===== src/rtl/fetch_pkg.sv =====
// ---------------------------------------------------------------------------
// fetch_pkg
// Shared definitions for the instruction-fetch sequencer:
//   - default data/address widths
//   - FSM state encoding (3-bit constants, kept as plain localparams so the
//     encoding is visible on the debug port and in older tool flows)
//   - small helper used to decode the busy indication from a state value
// ---------------------------------------------------------------------------
package fetch_pkg;

    localparam int DATA_W = 16;
    localparam int ADDR_W = 16;

    localparam logic [2:0] ST_IDLE   = 3'd0;
    localparam logic [2:0] ST_ISSUE  = 3'd1;
    localparam logic [2:0] ST_WAIT   = 3'd2;
    localparam logic [2:0] ST_VALID  = 3'd3;
    localparam logic [2:0] ST_BRANCH = 3'd4;

    // Any state other than IDLE means a fetch sequence is in progress.
    function automatic logic state_is_busy(input logic [2:0] st);
        return (st != ST_IDLE);
    endfunction

endpackage


===== src/rtl/fetch_sequencer_if.sv =====
// ---------------------------------------------------------------------------
// fetch_sequencer_if
// Bus bundle between the fetch sequencer, instruction memory and decode.
//
// Memory side:
//   mem_addr      instruction address (sequencer -> memory)
//   mem_rd_req    read request level, held until mem_rd_ack
//   mem_rd_ack    read data valid this cycle (memory -> sequencer)
//   mem_rd_data   read data
// Decode side:
//   instr         latched instruction word
//   instr_valid   instr is valid
//   instr_ready   decode accepts instr
//   branch_req    decode requests a branch with the accepted instruction
//   branch_target branch destination
//
// Handshake rule (decode side): a transfer happens on a rising clk edge where
// instr_valid && instr_ready are both 1. Once instr_valid is raised, it stays
// high and instr stays stable until that transfer; branch_req/branch_target
// are only meaningful in the transfer cycle. The memory side is a
// request/acknowledge level protocol: mem_rd_req stays high (mem_addr stable)
// until the cycle mem_rd_ack is high, which also carries mem_rd_data.
//
// Modports:
//   master - the fetch sequencer
//   slave  - memory + decode environment
// ---------------------------------------------------------------------------
interface fetch_sequencer_if
    import fetch_pkg::*;
#(
    parameter int DATA_W_P = DATA_W,
    parameter int ADDR_W_P = ADDR_W
);

    logic [ADDR_W_P-1:0] mem_addr;
    logic                mem_rd_req;
    logic                mem_rd_ack;
    logic [DATA_W_P-1:0] mem_rd_data;

    logic [DATA_W_P-1:0] instr;
    logic                instr_valid;
    logic                instr_ready;
    logic                branch_req;
    logic [ADDR_W_P-1:0] branch_target;

    modport master (
        output mem_addr,
        output mem_rd_req,
        input  mem_rd_ack,
        input  mem_rd_data,
        output instr,
        output instr_valid,
        input  instr_ready,
        input  branch_req,
        input  branch_target
    );

    modport slave (
        input  mem_addr,
        input  mem_rd_req,
        output mem_rd_ack,
        output mem_rd_data,
        input  instr,
        input  instr_valid,
        output instr_ready,
        output branch_req,
        output branch_target
    );

endinterface


===== src/rtl/fetch_timeout_cnt.sv =====
// ---------------------------------------------------------------------------
// fetch_timeout_cnt
// Counts cycles spent waiting for instruction memory.
//
// Ports:
//   clk     system clock, rising edge
//   rst_n   asynchronous active-low reset
//   clear   synchronous clear (wins over en)
//   en      count one cycle
//   expired count has reached TIMEOUT-1
//
// TIMEOUT must be >= 2 and 2**CNT_W must exceed TIMEOUT.
// ---------------------------------------------------------------------------
module fetch_timeout_cnt #(
    parameter int TIMEOUT = 64,
    parameter int CNT_W   = 7
) (
    input  logic clk,
    input  logic rst_n,
    input  logic clear,
    input  logic en,
    output logic expired
);

    localparam logic [CNT_W-1:0] LAST = CNT_W'(TIMEOUT - 1);

    logic [CNT_W-1:0] count;

    // Saturates at LAST so a stray enable after expiry cannot wrap around.
    always_ff @(posedge clk or negedge rst_n) begin
        if (!rst_n) begin
            count <= '0;
        end else if (clear) begin
            count <= '0;
        end else if (en && !expired) begin
            count <= count + 1'b1;
        end
    end

    assign expired = (count == LAST);

endmodule


===== src/rtl/fetch_sequencer.sv =====
// ---------------------------------------------------------------------------
// fetch_sequencer
// Instruction-fetch control stage. Drives the PC register's increment/load
// strobes, reads the instruction at the current PC from memory, latches it
// and hands it to decode. Branch targets are loaded into the PC on the
// decode handshake; a memory read that is never acknowledged ends the fetch
// with a sticky fetch_err.
//
// Ports:
//   clk, rst_n      clock (rising edge), asynchronous active-low reset
//   start           begin fetching (honoured in IDLE only)
//   halt            stop after the current instruction is consumed
//   pc_in           current PC value from the PC register
//   pc_inc_en       one-cycle PC increment strobe
//   pc_write_en     one-cycle PC load strobe
//   pc_wdata        PC load value (branch target)
//   busy            sequencer not in IDLE
//   fetch_err       sticky memory timeout flag, cleared by the next start
//   state_dbg       current FSM state encoding
//   bus             memory + decode bundle (master side)
//
// All outputs come straight from flops (busy/state_dbg decode only the state
// register), so there is no input-to-output combinational path.
// ---------------------------------------------------------------------------
module fetch_sequencer
    import fetch_pkg::*;
#(
    parameter int DATA_W_P = DATA_W,
    parameter int ADDR_W_P = ADDR_W,
    parameter int TIMEOUT  = 64,
    parameter int CNT_W    = 7
) (
    input  logic                clk,
    input  logic                rst_n,
    input  logic                start,
    input  logic                halt,
    input  logic [ADDR_W_P-1:0] pc_in,
    output logic                pc_inc_en,
    output logic                pc_write_en,
    output logic [ADDR_W_P-1:0] pc_wdata,
    output logic                busy,
    output logic                fetch_err,
    output logic [2:0]          state_dbg,
    fetch_sequencer_if.master   bus
);

    logic [2:0]          state;
    logic [ADDR_W_P-1:0] mem_addr_q;
    logic                mem_rd_req_q;
    logic [DATA_W_P-1:0] instr_q;
    logic                instr_valid_q;

    logic                cnt_clear;
    logic                cnt_en;
    logic                cnt_expired;
    logic                handshake;

    assign handshake = instr_valid_q && bus.instr_ready;

    // Counter restarts for every request; it only advances while an
    // unacknowledged request is outstanding.
    assign cnt_clear = (state == ST_ISSUE);
    assign cnt_en    = (state == ST_WAIT) && !bus.mem_rd_ack;

    fetch_timeout_cnt #(
        .TIMEOUT (TIMEOUT),
        .CNT_W   (CNT_W)
    ) u_timeout (
        .clk     (clk),
        .rst_n   (rst_n),
        .clear   (cnt_clear),
        .en      (cnt_en),
        .expired (cnt_expired)
    );

    always_ff @(posedge clk or negedge rst_n) begin
        if (!rst_n) begin
            state         <= ST_IDLE;
            mem_addr_q    <= '0;
            mem_rd_req_q  <= 1'b0;
            instr_q       <= '0;
            instr_valid_q <= 1'b0;
            pc_inc_en     <= 1'b0;
            pc_write_en   <= 1'b0;
            pc_wdata      <= '0;
            fetch_err     <= 1'b0;
        end else begin
            // PC strobes are single-cycle pulses unless re-armed below.
            pc_inc_en   <= 1'b0;
            pc_write_en <= 1'b0;

            case (state)
                ST_IDLE: begin
                    if (start) begin
                        fetch_err <= 1'b0;
                        state     <= ST_ISSUE;
                    end
                end

                ST_ISSUE: begin
                    mem_addr_q   <= pc_in;
                    mem_rd_req_q <= 1'b1;
                    state        <= ST_WAIT;
                end

                ST_WAIT: begin
                    // An ack in the expiry cycle still completes the fetch.
                    if (bus.mem_rd_ack) begin
                        instr_q       <= bus.mem_rd_data;
                        mem_rd_req_q  <= 1'b0;
                        pc_inc_en     <= 1'b1;
                        instr_valid_q <= 1'b1;
                        state         <= ST_VALID;
                    end else if (cnt_expired) begin
                        mem_rd_req_q <= 1'b0;
                        fetch_err    <= 1'b1;
                        state        <= ST_IDLE;
                    end
                end

                ST_VALID: begin
                    if (handshake) begin
                        instr_valid_q <= 1'b0;
                        if (bus.branch_req) begin
                            pc_wdata    <= bus.branch_target;
                            pc_write_en <= 1'b1;
                            state       <= ST_BRANCH;
                        end else if (halt) begin
                            state <= ST_IDLE;
                        end else begin
                            state <= ST_ISSUE;
                        end
                    end
                end

                ST_BRANCH: begin
                    // The PC register loads during this cycle, so the next
                    // ISSUE sees the branch target on pc_in.
                    if (halt) begin
                        state <= ST_IDLE;
                    end else begin
                        state <= ST_ISSUE;
                    end
                end

                default: begin
                    state         <= ST_IDLE;
                    mem_rd_req_q  <= 1'b0;
                    instr_valid_q <= 1'b0;
                end
            endcase
        end
    end

    assign bus.mem_addr    = mem_addr_q;
    assign bus.mem_rd_req  = mem_rd_req_q;
    assign bus.instr       = instr_q;
    assign bus.instr_valid = instr_valid_q;

    assign busy      = state_is_busy(state);
    assign state_dbg = state;

endmodule


===== src/flat_wrapper.sv =====
// flat-port wrapper written by rule: the top's interface ports become plain ports
module fetch_sequencer_flat import fetch_pkg::*;
#(
    parameter int DATA_W_P = DATA_W,
    parameter int ADDR_W_P = ADDR_W,
    parameter int TIMEOUT  = 64,
    parameter int CNT_W    = 7
)
  (clk, rst_n, start, halt, pc_in, pc_inc_en, pc_write_en, pc_wdata, busy, fetch_err, state_dbg, bus_mem_addr, bus_mem_rd_req, bus_mem_rd_ack, bus_mem_rd_data, bus_instr, bus_instr_valid, bus_instr_ready, bus_branch_req, bus_branch_target);
  fetch_sequencer_if #(.DATA_W_P(DATA_W_P), .ADDR_W_P(ADDR_W_P)) bus_i ();
  input  logic clk;
  input  logic rst_n;
  input  logic start;
  input  logic halt;
  input  logic [ADDR_W_P-1:0] pc_in;
  output logic pc_inc_en;
  output logic pc_write_en;
  output logic [ADDR_W_P-1:0] pc_wdata;
  output logic busy;
  output logic fetch_err;
  output logic [2:0] state_dbg;
  output wire logic [$bits(bus_i.mem_addr)-1:0] bus_mem_addr;
  output wire logic [$bits(bus_i.mem_rd_req)-1:0] bus_mem_rd_req;
  input wire logic [$bits(bus_i.mem_rd_ack)-1:0] bus_mem_rd_ack;
  input wire logic [$bits(bus_i.mem_rd_data)-1:0] bus_mem_rd_data;
  output wire logic [$bits(bus_i.instr)-1:0] bus_instr;
  output wire logic [$bits(bus_i.instr_valid)-1:0] bus_instr_valid;
  input wire logic [$bits(bus_i.instr_ready)-1:0] bus_instr_ready;
  input wire logic [$bits(bus_i.branch_req)-1:0] bus_branch_req;
  input wire logic [$bits(bus_i.branch_target)-1:0] bus_branch_target;
  assign bus_mem_addr = bus_i.mem_addr;
  assign bus_mem_rd_req = bus_i.mem_rd_req;
  assign bus_i.mem_rd_ack = bus_mem_rd_ack;
  assign bus_i.mem_rd_data = bus_mem_rd_data;
  assign bus_instr = bus_i.instr;
  assign bus_instr_valid = bus_i.instr_valid;
  assign bus_i.instr_ready = bus_instr_ready;
  assign bus_i.branch_req = bus_branch_req;
  assign bus_i.branch_target = bus_branch_target;
  fetch_sequencer #(.DATA_W_P(DATA_W_P), .ADDR_W_P(ADDR_W_P), .TIMEOUT(TIMEOUT), .CNT_W(CNT_W)) u_core (.clk(clk), .rst_n(rst_n), .start(start), .halt(halt), .pc_in(pc_in), .pc_inc_en(pc_inc_en), .pc_write_en(pc_write_en), .pc_wdata(pc_wdata), .busy(busy), .fetch_err(fetch_err), .state_dbg(state_dbg), .bus(bus_i));
endmodule

===== config.mk =====
export PLATFORM = ihp-sg13g2
export DESIGN_NAME = fetch_sequencer_flat
export DESIGN_NICKNAME = d
export VERILOG_FILES = /design/src/rtl/fetch_pkg.sv /design/src/rtl/fetch_sequencer_if.sv /design/src/rtl/fetch_timeout_cnt.sv /design/src/rtl/fetch_sequencer.sv /design/src/flat_wrapper.sv
export SDC_FILE = /design/constraint.sdc
export NUM_CORES = 1
export LEC_CHECK = 0
export BUFFER_PORTS_ARGS = -buffer_cell sg13g2_buf_2
export CORE_MARGIN = 22
export CORE_UTILIZATION = 40
export DETAILED_ROUTE_END_ITERATION = 6
export HOLD_SLACK_MARGIN = 0.12
export PLACE_DENSITY = 0.79
export SLEW_MARGIN = 20
export SYNTH_ARGS = -nofsm -noshare
export SYNTH_HDL_FRONTEND = slang
export SYNTH_HIERARCHICAL = 1
export SYNTH_SLANG_ARGS = --single-unit

===== constraint.sdc =====
create_clock -name clk -period 1.3 [get_ports clk]
set_input_delay 0 -clock clk [delete_from_list [all_inputs] [get_ports clk]]
set_output_delay 0 -clock clk [all_outputs]
set_load 0.02 [all_outputs]

===== ihp-sg13g2_excerpts/config.mk =====
# Excerpt of ihp-sg13g2/config.mk
# The design's config.mk overrides what is set with ?=.
export DONT_USE_CELLS += \
sg13g2_lgcp_1 \
sg13g2_sighold \
sg13g2_slgcp_1 \
sg13g2_dfrbp_2
export IO_PLACER_V ?= Metal2
export IO_PLACER_H ?= Metal3
export MIN_ROUTING_LAYER    ?= Metal2
export MAX_ROUTING_LAYER    ?= Metal5

===== ihp-sg13g2_excerpts/tech.lef =====
# Excerpt of ihp-sg13g2/lef/sg13g2_tech.lef
LAYER Metal1
  TYPE ROUTING ;
  DIRECTION HORIZONTAL ;
  PITCH 0.42 ;
  WIDTH 0.16 ;
END Metal1
LAYER Metal2
  TYPE ROUTING ;
  DIRECTION VERTICAL ;
  PITCH 0.48 ;
  WIDTH 0.20 ;
END Metal2
LAYER Metal3
  TYPE ROUTING ;
  DIRECTION HORIZONTAL ;
  PITCH 0.42 ;
  WIDTH 0.20 ;
END Metal3
LAYER Metal4
  TYPE ROUTING ;
  DIRECTION VERTICAL ;
  PITCH 0.48 ;
  WIDTH 0.20 ;
END Metal4
LAYER Metal5
  TYPE ROUTING ;
  DIRECTION HORIZONTAL ;
  PITCH 0.42 ;
  WIDTH 0.20 ;
END Metal5
# Excerpt of ihp-sg13g2/lef/sg13g2_stdcell.lef
SITE CoreSite
  CLASS CORE ;
  SIZE 0.48 BY 3.78 ;
END CoreSite

===== ihp-sg13g2_excerpts/setRC.tcl =====
# Excerpt of ihp-sg13g2/setRC.tcl
# kohm/um and pF/um, for estimates until the routed wires are extracted.
set_layer_rc -layer Metal2 -resistance 2.53519E-03 -capacitance 1.69121E-04
set_layer_rc -layer Metal3 -resistance 1.54329E-03 -capacitance 1.82832E-04
set_layer_rc -layer Metal4 -resistance 6.31424E-04 -capacitance 1.66454E-04
set_layer_rc -layer Metal5 -resistance 6.84051E-04 -capacitance 8.57431E-05
set_wire_rc -signal -resistance 2.07259E-03 -capacitance 1.73072E-04
set_wire_rc -clock -resistance 2.48603E-03 -capacitance 1.44812E-04

===== ihp-sg13g2_excerpts/cells.lib =====
/* Excerpt of the cell library that the flow read, with its values unchanged. It holds, for a
   selection of cell families, the type with the most total area after synthesis of run 1. It also
   covers part of the worst setup path after synthesis of run 1. Delay tables are given for some
   arcs of that path, cut to the rows and columns near its slews and loads. Further tables are
   examples, with their first few index points only. Everything else is left out. */
/* ihp-sg13g2/lib/sg13g2_stdcell_typ_1p20V_25C.lib */
library (sg13g2_stdcell_typ_1p20V_25C) {
  delay_model : table_lookup;
  capacitive_load_unit (1,pf);
  leakage_power_unit : "1pW";
  time_unit : "1ns";
  voltage_unit : "1V";
  input_threshold_pct_fall : 50;
  input_threshold_pct_rise : 50;
  nom_temperature : 25;
  nom_voltage : 1.2;
  output_threshold_pct_fall : 50;
  output_threshold_pct_rise : 50;
  slew_lower_threshold_pct_fall : 20;
  slew_lower_threshold_pct_rise : 20;
  slew_upper_threshold_pct_fall : 80;
  slew_upper_threshold_pct_rise : 80;
  operating_conditions (sg13g2_stdcell_typ_1p20V_25C) {
    process : 1;
    temperature : 25;
    voltage : 1.2;
  }
  power_lut_template (POWER_7x7ds1) {
    variable_1 : input_transition_time;
    variable_2 : total_output_net_capacitance;
  }
  lu_table_template (TIMING_DELAY_7x7ds1) {
    variable_1 : input_net_transition;
    variable_2 : total_output_net_capacitance;
  }
  power_lut_template (passive_POWER_7x1ds1) {
    variable_1 : input_transition_time;
  }
  cell (sg13g2_a21oi_1) {
    area : 9.072;
    cell_leakage_power : 114.477;
    pin (Y) {
      direction : "output";
      function : "!((A1*A2)+B1)";
      max_capacitance : 0.3;
    }
    pin (A1) {
      direction : "input";
      capacitance : 0.00301392;
    }
    pin (A2) {
      direction : "input";
      capacitance : 0.00304949;
    }
    pin (B1) {
      direction : "input";
      capacitance : 0.00287829;
    }
  }
  cell (sg13g2_and4_1) {
    area : 14.5152;
    pin (X) {
      direction : "output";
      function : "(A*B*C*D)";
      max_capacitance : 0.3;
      timing () {
        related_pin : "D";
        timing_sense : positive_unate;
        timing_type : combinational;
        cell_rise (TIMING_DELAY_7x7ds1) {
          index_1 ("0.0186, 0.0966");
          index_2 ("0.001, 0.0234");
          values ( \
            "0.139669, 0.222515", \
            "0.167619, 0.250848" \
          );
        }
      }
    }
    pin (A) {
      direction : "input";
      capacitance : 0.00236977;
    }
    pin (B) {
      direction : "input";
      capacitance : 0.00249579;
    }
    pin (C) {
      direction : "input";
      capacitance : 0.00249119;
    }
    pin (D) {
      direction : "input";
      capacitance : 0.00249915;
    }
  }
  cell (sg13g2_buf_8) {
    area : 23.5872;
    pin (X) {
      direction : "output";
      function : "A";
      max_capacitance : 2.4;
      timing () {
        related_pin : "A";
        timing_sense : positive_unate;
        timing_type : combinational;
        cell_fall (TIMING_DELAY_7x7ds1) {
          index_1 ("0.0186, 0.0966, 0.174");
          index_2 ("0.001, 0.1872");
          values ( \
            "0.0630408, 0.128584", \
            "0.100198, 0.166951", \
            "0.124937, 0.193854" \
          );
        }
      }
    }
    pin (A) {
      direction : "input";
      capacitance : 0.00856578;
    }
  }
  cell (sg13g2_dfrbpq_1) {
    area : 48.9888;
    cell_leakage_power : 510.516;
    pin (Q) {
      direction : "output";
      function : "IQ";
      max_capacitance : 0.3;
      timing () {
        related_pin : "CLK";
        timing_sense : non_unate;
        timing_type : rising_edge;
        cell_fall (TIMING_DELAY_7x7ds1) {
          index_1 ("0.0186, 0.0966");
          index_2 ("0.0234, 0.039");
          values ( \
            "0.209118, 0.243731", \
            "0.246853, 0.281603" \
          );
        }
      }
    }
    pin (CLK) {
      direction : "input";
      capacitance : 0.00276968;
      internal_power () {
        rise_power (passive_POWER_7x1ds1) {
          index_1 ("0.0186, 0.0966");
          values ( \
            "0.0110468, 0.0106605" \
          );
        }
      }
    }
    pin (D) {
      direction : "input";
      capacitance : 0.00141962;
    }
    pin (RESET_B) {
      direction : "input";
      capacitance : 0.00508666;
    }
    ff (IQ,IQN) {
      clear : "RESET_B'";
      clocked_on : "CLK";
      next_state : "D";
    }
  }
  cell (sg13g2_mux2_1) {
    area : 18.144;
    cell_leakage_power : 246.339;
    pin (X) {
      direction : "output";
      function : "(!S*A0)+(S*A1)";
      max_capacitance : 0.3;
      internal_power () {
        related_pin : "S";
        rise_power (POWER_7x7ds1) {
          index_1 ("0.0186, 0.0966, 0.174");
          index_2 ("0.001, 0.0234, 0.039");
          values ( \
            "0.00907677, 0.00945737, 0.00948487", \
            "0.00898543, 0.00934673, 0.00940513", \
            "0.00895423, 0.00924473, 0.00930633" \
          );
        }
      }
    }
    pin (A0) {
      direction : "input";
      capacitance : 0.00278055;
    }
    pin (A1) {
      direction : "input";
      capacitance : 0.00288461;
    }
    pin (S) {
      direction : "input";
      capacitance : 0.00505031;
    }
  }
  cell (sg13g2_nor3_1) {
    area : 9.072;
    pin (Y) {
      direction : "output";
      function : "!(A+B+C)";
      max_capacitance : 0.3;
      timing () {
        related_pin : "C";
        timing_sense : negative_unate;
        timing_type : combinational;
        cell_rise (TIMING_DELAY_7x7ds1) {
          index_1 ("0.0186, 0.0966");
          index_2 ("0.001, 0.0234");
          values ( \
            "0.05497, 0.255903", \
            "0.079928, 0.28532" \
          );
        }
        cell_fall (TIMING_DELAY_7x7ds1) {
          index_1 ("0.0186, 0.0966");
          index_2 ("0.001, 0.0234");
          values ( \
            "0.0238641, 0.073307", \
            "0.0474234, 0.119443" \
          );
        }
      }
    }
    pin (A) {
      direction : "input";
      capacitance : 0.00301098;
    }
    pin (B) {
      direction : "input";
      capacitance : 0.00302226;
    }
    pin (C) {
      direction : "input";
      capacitance : 0.00289876;
    }
  }
  cell (sg13g2_or2_2) {
    area : 10.8864;
    pin (X) {
      direction : "output";
      function : "(A+B)";
      max_capacitance : 0.6;
      timing () {
        related_pin : "B";
        timing_sense : positive_unate;
        timing_type : combinational;
        cell_fall (TIMING_DELAY_7x7ds1) {
          index_1 ("0.0186, 0.0966, 0.174");
          index_2 ("0.001, 0.0468");
          values ( \
            "0.114227, 0.192783", \
            "0.148559, 0.22736", \
            "0.176515, 0.256731" \
          );
        }
      }
    }
    pin (A) {
      direction : "input";
      capacitance : 0.00245609;
    }
    pin (B) {
      direction : "input";
      capacitance : 0.00228363;
    }
  }
}

## Cells and area after synthesis of run 1, for the excerpt's cell types

Cells by type:

| library cell | number | total area (um^2) |
|---|---|---|
| dfrbpq_1 | 63 | 3086.3 |
| mux2_1 | 41 | 743.9 |
| a21oi_1 | 12 | 108.9 |
| nor3_1 | 8 | 72.6 |
| buf_8 | 2 | 47.2 |
| and4_1 | 3 | 43.5 |
| or2_2 | 1 | 10.9 |
| types not in the excerpt (21) | 59 | 616.9 |
| all cells | 189 | 4730.1 |

## Cell delays on the worst setup path before layout of run 1

No wires, ideal clock.

| launch | value |
|---|---|
| kind | register to register |
| launch clock arrival | 0.0000 ns |

Arc by arc:

| library cell | timing arc | transitions | input slew (ns) | load capacitance (pF) | cell delay (ns) |
|---|---|---|---|---|---|
| dfrbpq_1 | CLK to Q | rise to fall | 0.0000 | 0.0284 | 0.2112 |
| buf_8 | A to X | fall to fall | 0.0936 | 0.0253 | 0.1075 |
| or2_2 | B to X | fall to fall | 0.0275 | 0.0114 | 0.1359 |
| nor3_1 | C to Y | fall to rise | 0.0469 | 0.0175 | 0.2130 |
| and3_1 | C to X | rise to rise | 0.2532 | 0.0123 | 0.2087 |
| and4_1 | D to X | rise to rise | 0.0703 | 0.0030 | 0.1655 |
| nor3_1 | C to Y | rise to fall | 0.0391 | 0.0014 | 0.0311 |

| end of the path | value |
|---|---|
| arrival | 1.0729 ns |
| data required time | 1.1746 ns |
| slack | 0.1016 ns |

==> out/metrics.yaml, run 1 <==
setup_path:
  critical_path_buf_inv_count: 0
  worstSetupEndpointType: "register"
  critPathMostFrequentCell: "nor3_1"
  critPathMaxStageDelay_ns: 0.22
  r2r_end: "u_core/u_timeout/count[5]"
  crit_slowest_cell: "dfrbpq_1"
  setup.worst_path.start: "u_core/state_dbg[0]"
  required_ns: 1.51
  cp_top_family: "simple AND/OR/NAND/NOR gates"
  path_depth: 5
  r2r_slack_ns: 0.15
  crit_path_cell_trace: "or2_2 -> nor3_1 -> and3_1 -> and4_1 -> nor3_1"
  rr_worst_depth: 5
  endpoint: "u_core/u_timeout/count[5]"
  r2r-start: "u_core/state_dbg[0]"
  path_class: "reg2reg"
  crit_fanout: 5
  start_kind: "register"
  cp.arrival_ns: 1.36
floorplan:
  tap_cells: 0
  die_area_mm2: 0.0233
  start_util: 0.412
  die_h_um: 153
  fp.coreArea_mm2: 0.0115
  dieWidth_um: 153
  ios: 112
  num_rows: 28
timing:
  fin_crit_sh: 0.884
  skew_ns: 0.00297
  setup_viol: 0
  drv_fanout: 1
  tns_ns: 0
  min_period_ns: 1.15
  finalMaxSlewViolations: 0
  rsz0062_at_grt: "no"
  fmax_ghz: 0.870
  worst_pin_slew_ns: 0.238
  hold_violations: 0
  holdWs_ns: 0.222
  slew_headroom: 0.905
global_routing:
  antenna_found_initial: 0
  grt_use_total: 0.0717
  grt_max_degree: 17
  grt_first_pass_wirelength_um: 17900
  overflow: 0
  first_global_vias: 2336
cts:
  cts-resized-gates: 0
  path_clk_slew_ns: 0.03
  cts.sinks: 63
  clockBufferDepth: 2
  htree_levels: 4
  cts_tree: "done"
  root_buffer: "buf_4"
  cts_made_buffers: 17
  worstSkewPairLatency_ns: 0.33
power_and_ir_drop:
  p_leak_nw: 342
  peakVddDrop_v: 0.0103
  power_density_mw_per_mm2: 1120
routing:
  num_vias: 2183
  ant_nets: 0
  drt_iter0_drc: 85
  wire_per_inst_um: 30.5
  finalWirelength_um: 11900
  drtPass1Iterations: 4
  wl_metal4_um: 121
  route.metal3.wl_um: 4980
  viasPerCell: 5.60
  wl_metal2_um: 6800
  route.detailed.drc: 0
logic_synthesis:
  syn_inst: 189
  yosys-top-cells-area: "dfrbpq_1 65%, mux2_1 16%, mux2_2 3.0%"
  synthesis.nets: 244
  synth-seq-area-share: 0.652
  synth_flop_cell: "dfrbpq_1"
  synth_top_cells_by_count: "63 x dfrbpq_1, 41 x mux2_1, 12 x a21oi_1"
  ys_seq_elements: 63
  yosysUniqueCellTypes: 28
  yosysTopAreaCellShare: 0.652
  ys_warn_count: 5
  syn_area_per_cell_um2: 25.0
  synth_most_common_cell: "dfrbpq_1"
  synth_top_area_cell: "dfrbpq_1"
  synthesis.area_mm2: 0.00473
status:
  violations: "fanout limit"
  status: "complete, but fails checks"
placement:
  gp_congestion: 0.589
  dp_hpwl_um: 8260
  numPortBuffers: 111
layout:
  num_antenna_cells: 0
  syn_to_final_growth_pct: 50.9
  drive_gt1_frac: 0.385
  nNetsFinal: 446
worst_hold_path:
  hp-start: "pc_in[11]"
  hp-class: "in2reg"
job:
  maxCapViolations: 0
==> worst register-to-register path, stage by stage, from the launching register on <==
cell and delay [ns]:
dfrbpq_1 0.22, or2_2 0.17, nor3_1 0.19, and3_1 0.22, and4_1 0.19, nor3_1 0.04
==> registers in the layout (all words and copies together) (netlist names) <==
name and cells:
u_core/bus.instr 16, u_core/bus.mem_addr 16, u_core/pc_wdata 16, u_core/u_timeout/count 7, u_core/state_dbg 3, u_core/bus.instr_valid 1, u_core/bus.mem_rd_req 1, u_core/fetch_err 1
u_core/pc_inc_en 1, u_core/pc_write_en 1
==> power by group <==
part	total [mW]	internal, mW	switching, mW
logic	2.44	1.21	1.23
registers	4.12	3.80	0.323
clock network	1.44	0.927	0.512
==> cell families (layout without fill, tap and decap cells) <==
| group | count (synthesis) | count (layout) | share of synthesized area |
|---|---|---|---|
| AOI/OAI and AO/OA | 22 | 22 | 0.0445 |
| buffers and inverters | 11 | 212 | 0.0245 |
| DFF | 63 | 63 | 0.652 |
| muxes | 48 | 48 | 0.187 |
| and+or+nand+nor | 45 | 45 | 0.0917 |
==> cells in the final DEF (no fill, tap or decap), drive strengths merged, types with 3 or more instances in the layout <==
master,n
mux2,48
inv,5
nor3,9
and4,3
buf,152
nand2,7
and3,4
dlygate4sd3,55
dfrbpq,63
a21oi,12
o21ai,7
nor2,8
nand3,6
==> repair_timing <==
item	4_1_cts	5_1_grt
hold buffers	55	0
setup buffers	0	2
endpoints found under the setup margin	0	1
hold endpoints to repair	77	0
==> worst min-delay path by stage <==
stage | to | slack (ns) | cells past startpoint
after floorplan | u_core/bus.instr[0] | 0.1 | 0
after global placement | u_core/bus.mem_addr[2] | 0.19 | 2
after detailed placement | u_core/bus.mem_addr[10] | 0.19 | 2
after CTS | u_core/bus.mem_addr[10] | 0.20 | 3
after global routing | u_core/bus.mem_addr[7] | 0.19 | 3
final | u_core/bus.mem_addr[11] | 0.22 | 3
==> metal layers <==
metal / global-route usage / share of wire / vias to the layer above
Metal3: 0.110 / 0.42 / 23
Metal1: - / - / 1132
Metal2: 0.186 / 0.57 / 1028
Metal5: 0 / 0 / -
Metal4: 0 / 0.010 / 0
==> area by class of cell <==
class                      count  area, um2
clock inverter                 1       5.44
timing repair buffer         190       2100
fill                         528       4350
sequential                    63       3090
multi-input combinational    115       1530
inverter                       4       23.6
clock buffer                  17        392
==> through the flow <==
step                setup slack [ns]  instances  utilization  power, mW  cell area, um2
floorplan                      0.102        189            -       5.44            4730
CTS                            0.108        388        0.620       8.00            7110
finish                         0.151        390        0.622       8.00            7140
global route                  0.0874        390        0.622       8.34            7140
global placement               0.186        315        0.507       6.37            5820
detailed placement             0.135        315        0.507       6.44            5820
Note: power is estimated with default switching activity, not from simulation.
==> inputs of run 2 (changes only) <==
clock period = 1.4 ns   (was 1.3 ns; I/O delays follow)
==> out/metrics.yaml, run 2 (synthesis results as in run 1) <==
status:
  status: "complete, but fails checks"
  violations: "fanout limit"
floorplan:
  fp.coreArea_mm2: 0.0115  # unchanged
  tap_cells: 0  # unchanged
  die_area_mm2: 0.0233  # unchanged
  die_h_um: 153  # unchanged
  start_util: 0.412  # unchanged
  num_rows: 28  # unchanged
  dieWidth_um: 153  # unchanged
  ios: 112  # unchanged
layout:
  fillCellCount: 526  # -0.38%
  drive_gt1_frac: 0.376  # -0.00868
  num_antenna_cells: 0  # unchanged
  utilization: 0.631  # +0.00996
  syn_to_final_growth_pct: 53.3
  nNetsFinal: 455  # +2.0%
  layout_commonest_cell: "buf_2"
  fin_area_mm2: 0.00725  # +1.6%
  mostFrequentLayoutCells: "116 x buf_2, 60 x dlygate4sd3_1, 60 x dfrbpq_1"
setup_path:
  cp.arrival_ns: 1.48  # +0.12 ns
  start_kind: "register"
  path_class: "reg2reg"
  critPathMaxStageDelay_ns: 0.38  # +0.16 ns
  crit_path_cell_trace: "nand2b_2 -> nor3_2 -> mux2_2 -> dlygate4sd3_1"
  crit_slowest_cell: "dlygate4sd3_1"
  required_ns: 1.61  # +0.10 ns
  crit_fanout: 6  # +1
  worstSetupEndpointType: "register"
cts:
  path_clk_slew_ns: 0.03  # about the same
  cts_tree: "done"
  root_buffer: "buf_4"
  clockBufferDepth: 2  # unchanged
  cts_made_buffers: 17  # unchanged
  worstSkewPairLatency_ns: 0.33  # about the same
  htree_levels: 4  # unchanged
  cts.sinks: 63  # unchanged
timing:
  fmax_ghz: 0.783  # -10%
  skew_ns: 0.00606  # +0.00309 ns
  setup_viol: 0  # unchanged
  hold_violations: 0  # unchanged
  finalMaxSlewViolations: 0  # unchanged
  rsz0062_at_grt: "no"
  tns_ns: 0  # unchanged
  fin_crit_sh: 0.912  # +0.0280
  slew_headroom: 0.896  # -0.00955
  worst_pin_slew_ns: 0.262  # +0.0239 ns
  drv_fanout: 1  # unchanged
  min_period_ns: 1.28  # +0.128 ns
global_routing:
  overflow: 0  # unchanged
  first_global_vias: 2428  # +3.9%
  grt_max_degree: 17  # unchanged
  grt_use_total: 0.0695  # -0.00217
  grt_first_pass_wirelength_um: 17700  # -1.3%
  antenna_found_initial: 0  # unchanged
placement:
  placed_area_mm2: 0.00583  # +0.12%
  gp_congestion: 0.589  # unchanged
  numPortBuffers: 111  # unchanged
  dp_hpwl_um: 8160  # -1.2%
job:
  maxCapViolations: 0  # unchanged
power_and_ir_drop:
  power_density_mw_per_mm2: 1030  # -7.9%
  p_leak_nw: 335  # -1.8%
  power_mw: 7.49  # -6.4%
  peakVddDrop_v: 0.00841  # -18%
routing:
  drt_iter0_drc: 80  # -5.9%
  wire_per_inst_um: 29.2  # -4.3%
  drtPass1Iterations: 4  # unchanged
  num_vias: 2257  # +3.4%
  route.detailed.drc: 0  # unchanged
  finalWirelength_um: 11700  # -2.1%
  viasPerCell: 5.66  # +1.1%
  ant_nets: 0  # unchanged
worst_hold_path:
  hp-class: "in2reg"
run 2: repair_timing:
item                                    CTS  global route
hold buffers                             61             0
endpoints found under the hold margin    72             0
endpoints found under the setup margin    0             2
setup buffers                             0             3
gates resized for setup                   0             6
run 2: area by class of cell:
class | count | area, um2 | area share
repair buffers | 199 | 2210 | 0.304
clock buffers | 17 | 392 | 0.0541
inverters | 4 | 23.6 | 0.00325
flip-flops and latches | 63 | 3090 | 0.426
multi-input cells | 115 | 1530 | 0.211
clock inverters | 1 | 5.44 | 0.000751
run 2: layer usage:
layer | global-route usage | vias up | wire length, um
Metal1 | - | 1151 | -
Metal2 | 0.175 | 1051 | 6350
Metal3 | 0.111 | 53 | 5110
Metal4 | 0.000196 | 2 | 199
Metal5 | 0 | - | 3
run 2: critical path, delay by kind of cell, from the launching register on:
family | cells | cell delay (ns)
DFF | 1 | 0.21
and+or+nand+nor | 2 | 0.34
buffers and inverters | 1 | 0.38
muxes | 1 | 0.22
run 2: worst paths after layout:
kind / startpoint / end / slack [ns] / cells after the start
worst max register to register: u_core/state_dbg[2] / u_core/pc_wdata[0] / 0.12 / 4
max in group asynchronous: rst_n / u_core/bus.mem_addr[1] / 0.64 / 4
worst min-delay path: pc_in[12] / u_core/bus.mem_addr[12] / 0.22 / 3
min in group asynchronous: rst_n / u_core/bus.instr[12] / 0.29 / 2
worst max-delay path: u_core/state_dbg[2] / u_core/pc_wdata[0] / 0.12 / 4
worst min register to register: u_core/u_timeout/count[3] / u_core/u_timeout/count[3] / 0.31 / 1
run 2: through the flow:
step	hold slack [ns]	instances	setup WS [ns]
floorplan	0.0970	189	0.202
global placement	0.189	317	0.257
detailed placement	0.189	317	0.233
CTS	0.204	396	0.0375
global route	0.192	399	0.0371
finish	0.221	399	0.123
run 2: power by group:
| part | switching (mW) | total (mW) | internal [mW] |
|---|---|---|---|
| clock | 0.479 | 1.34 | 0.860 |
| combinational | 1.13 | 2.33 | 1.20 |
| sequential | 0.289 | 3.82 | 3.53 |
| total | 1.90 | 7.49 | 5.59 |
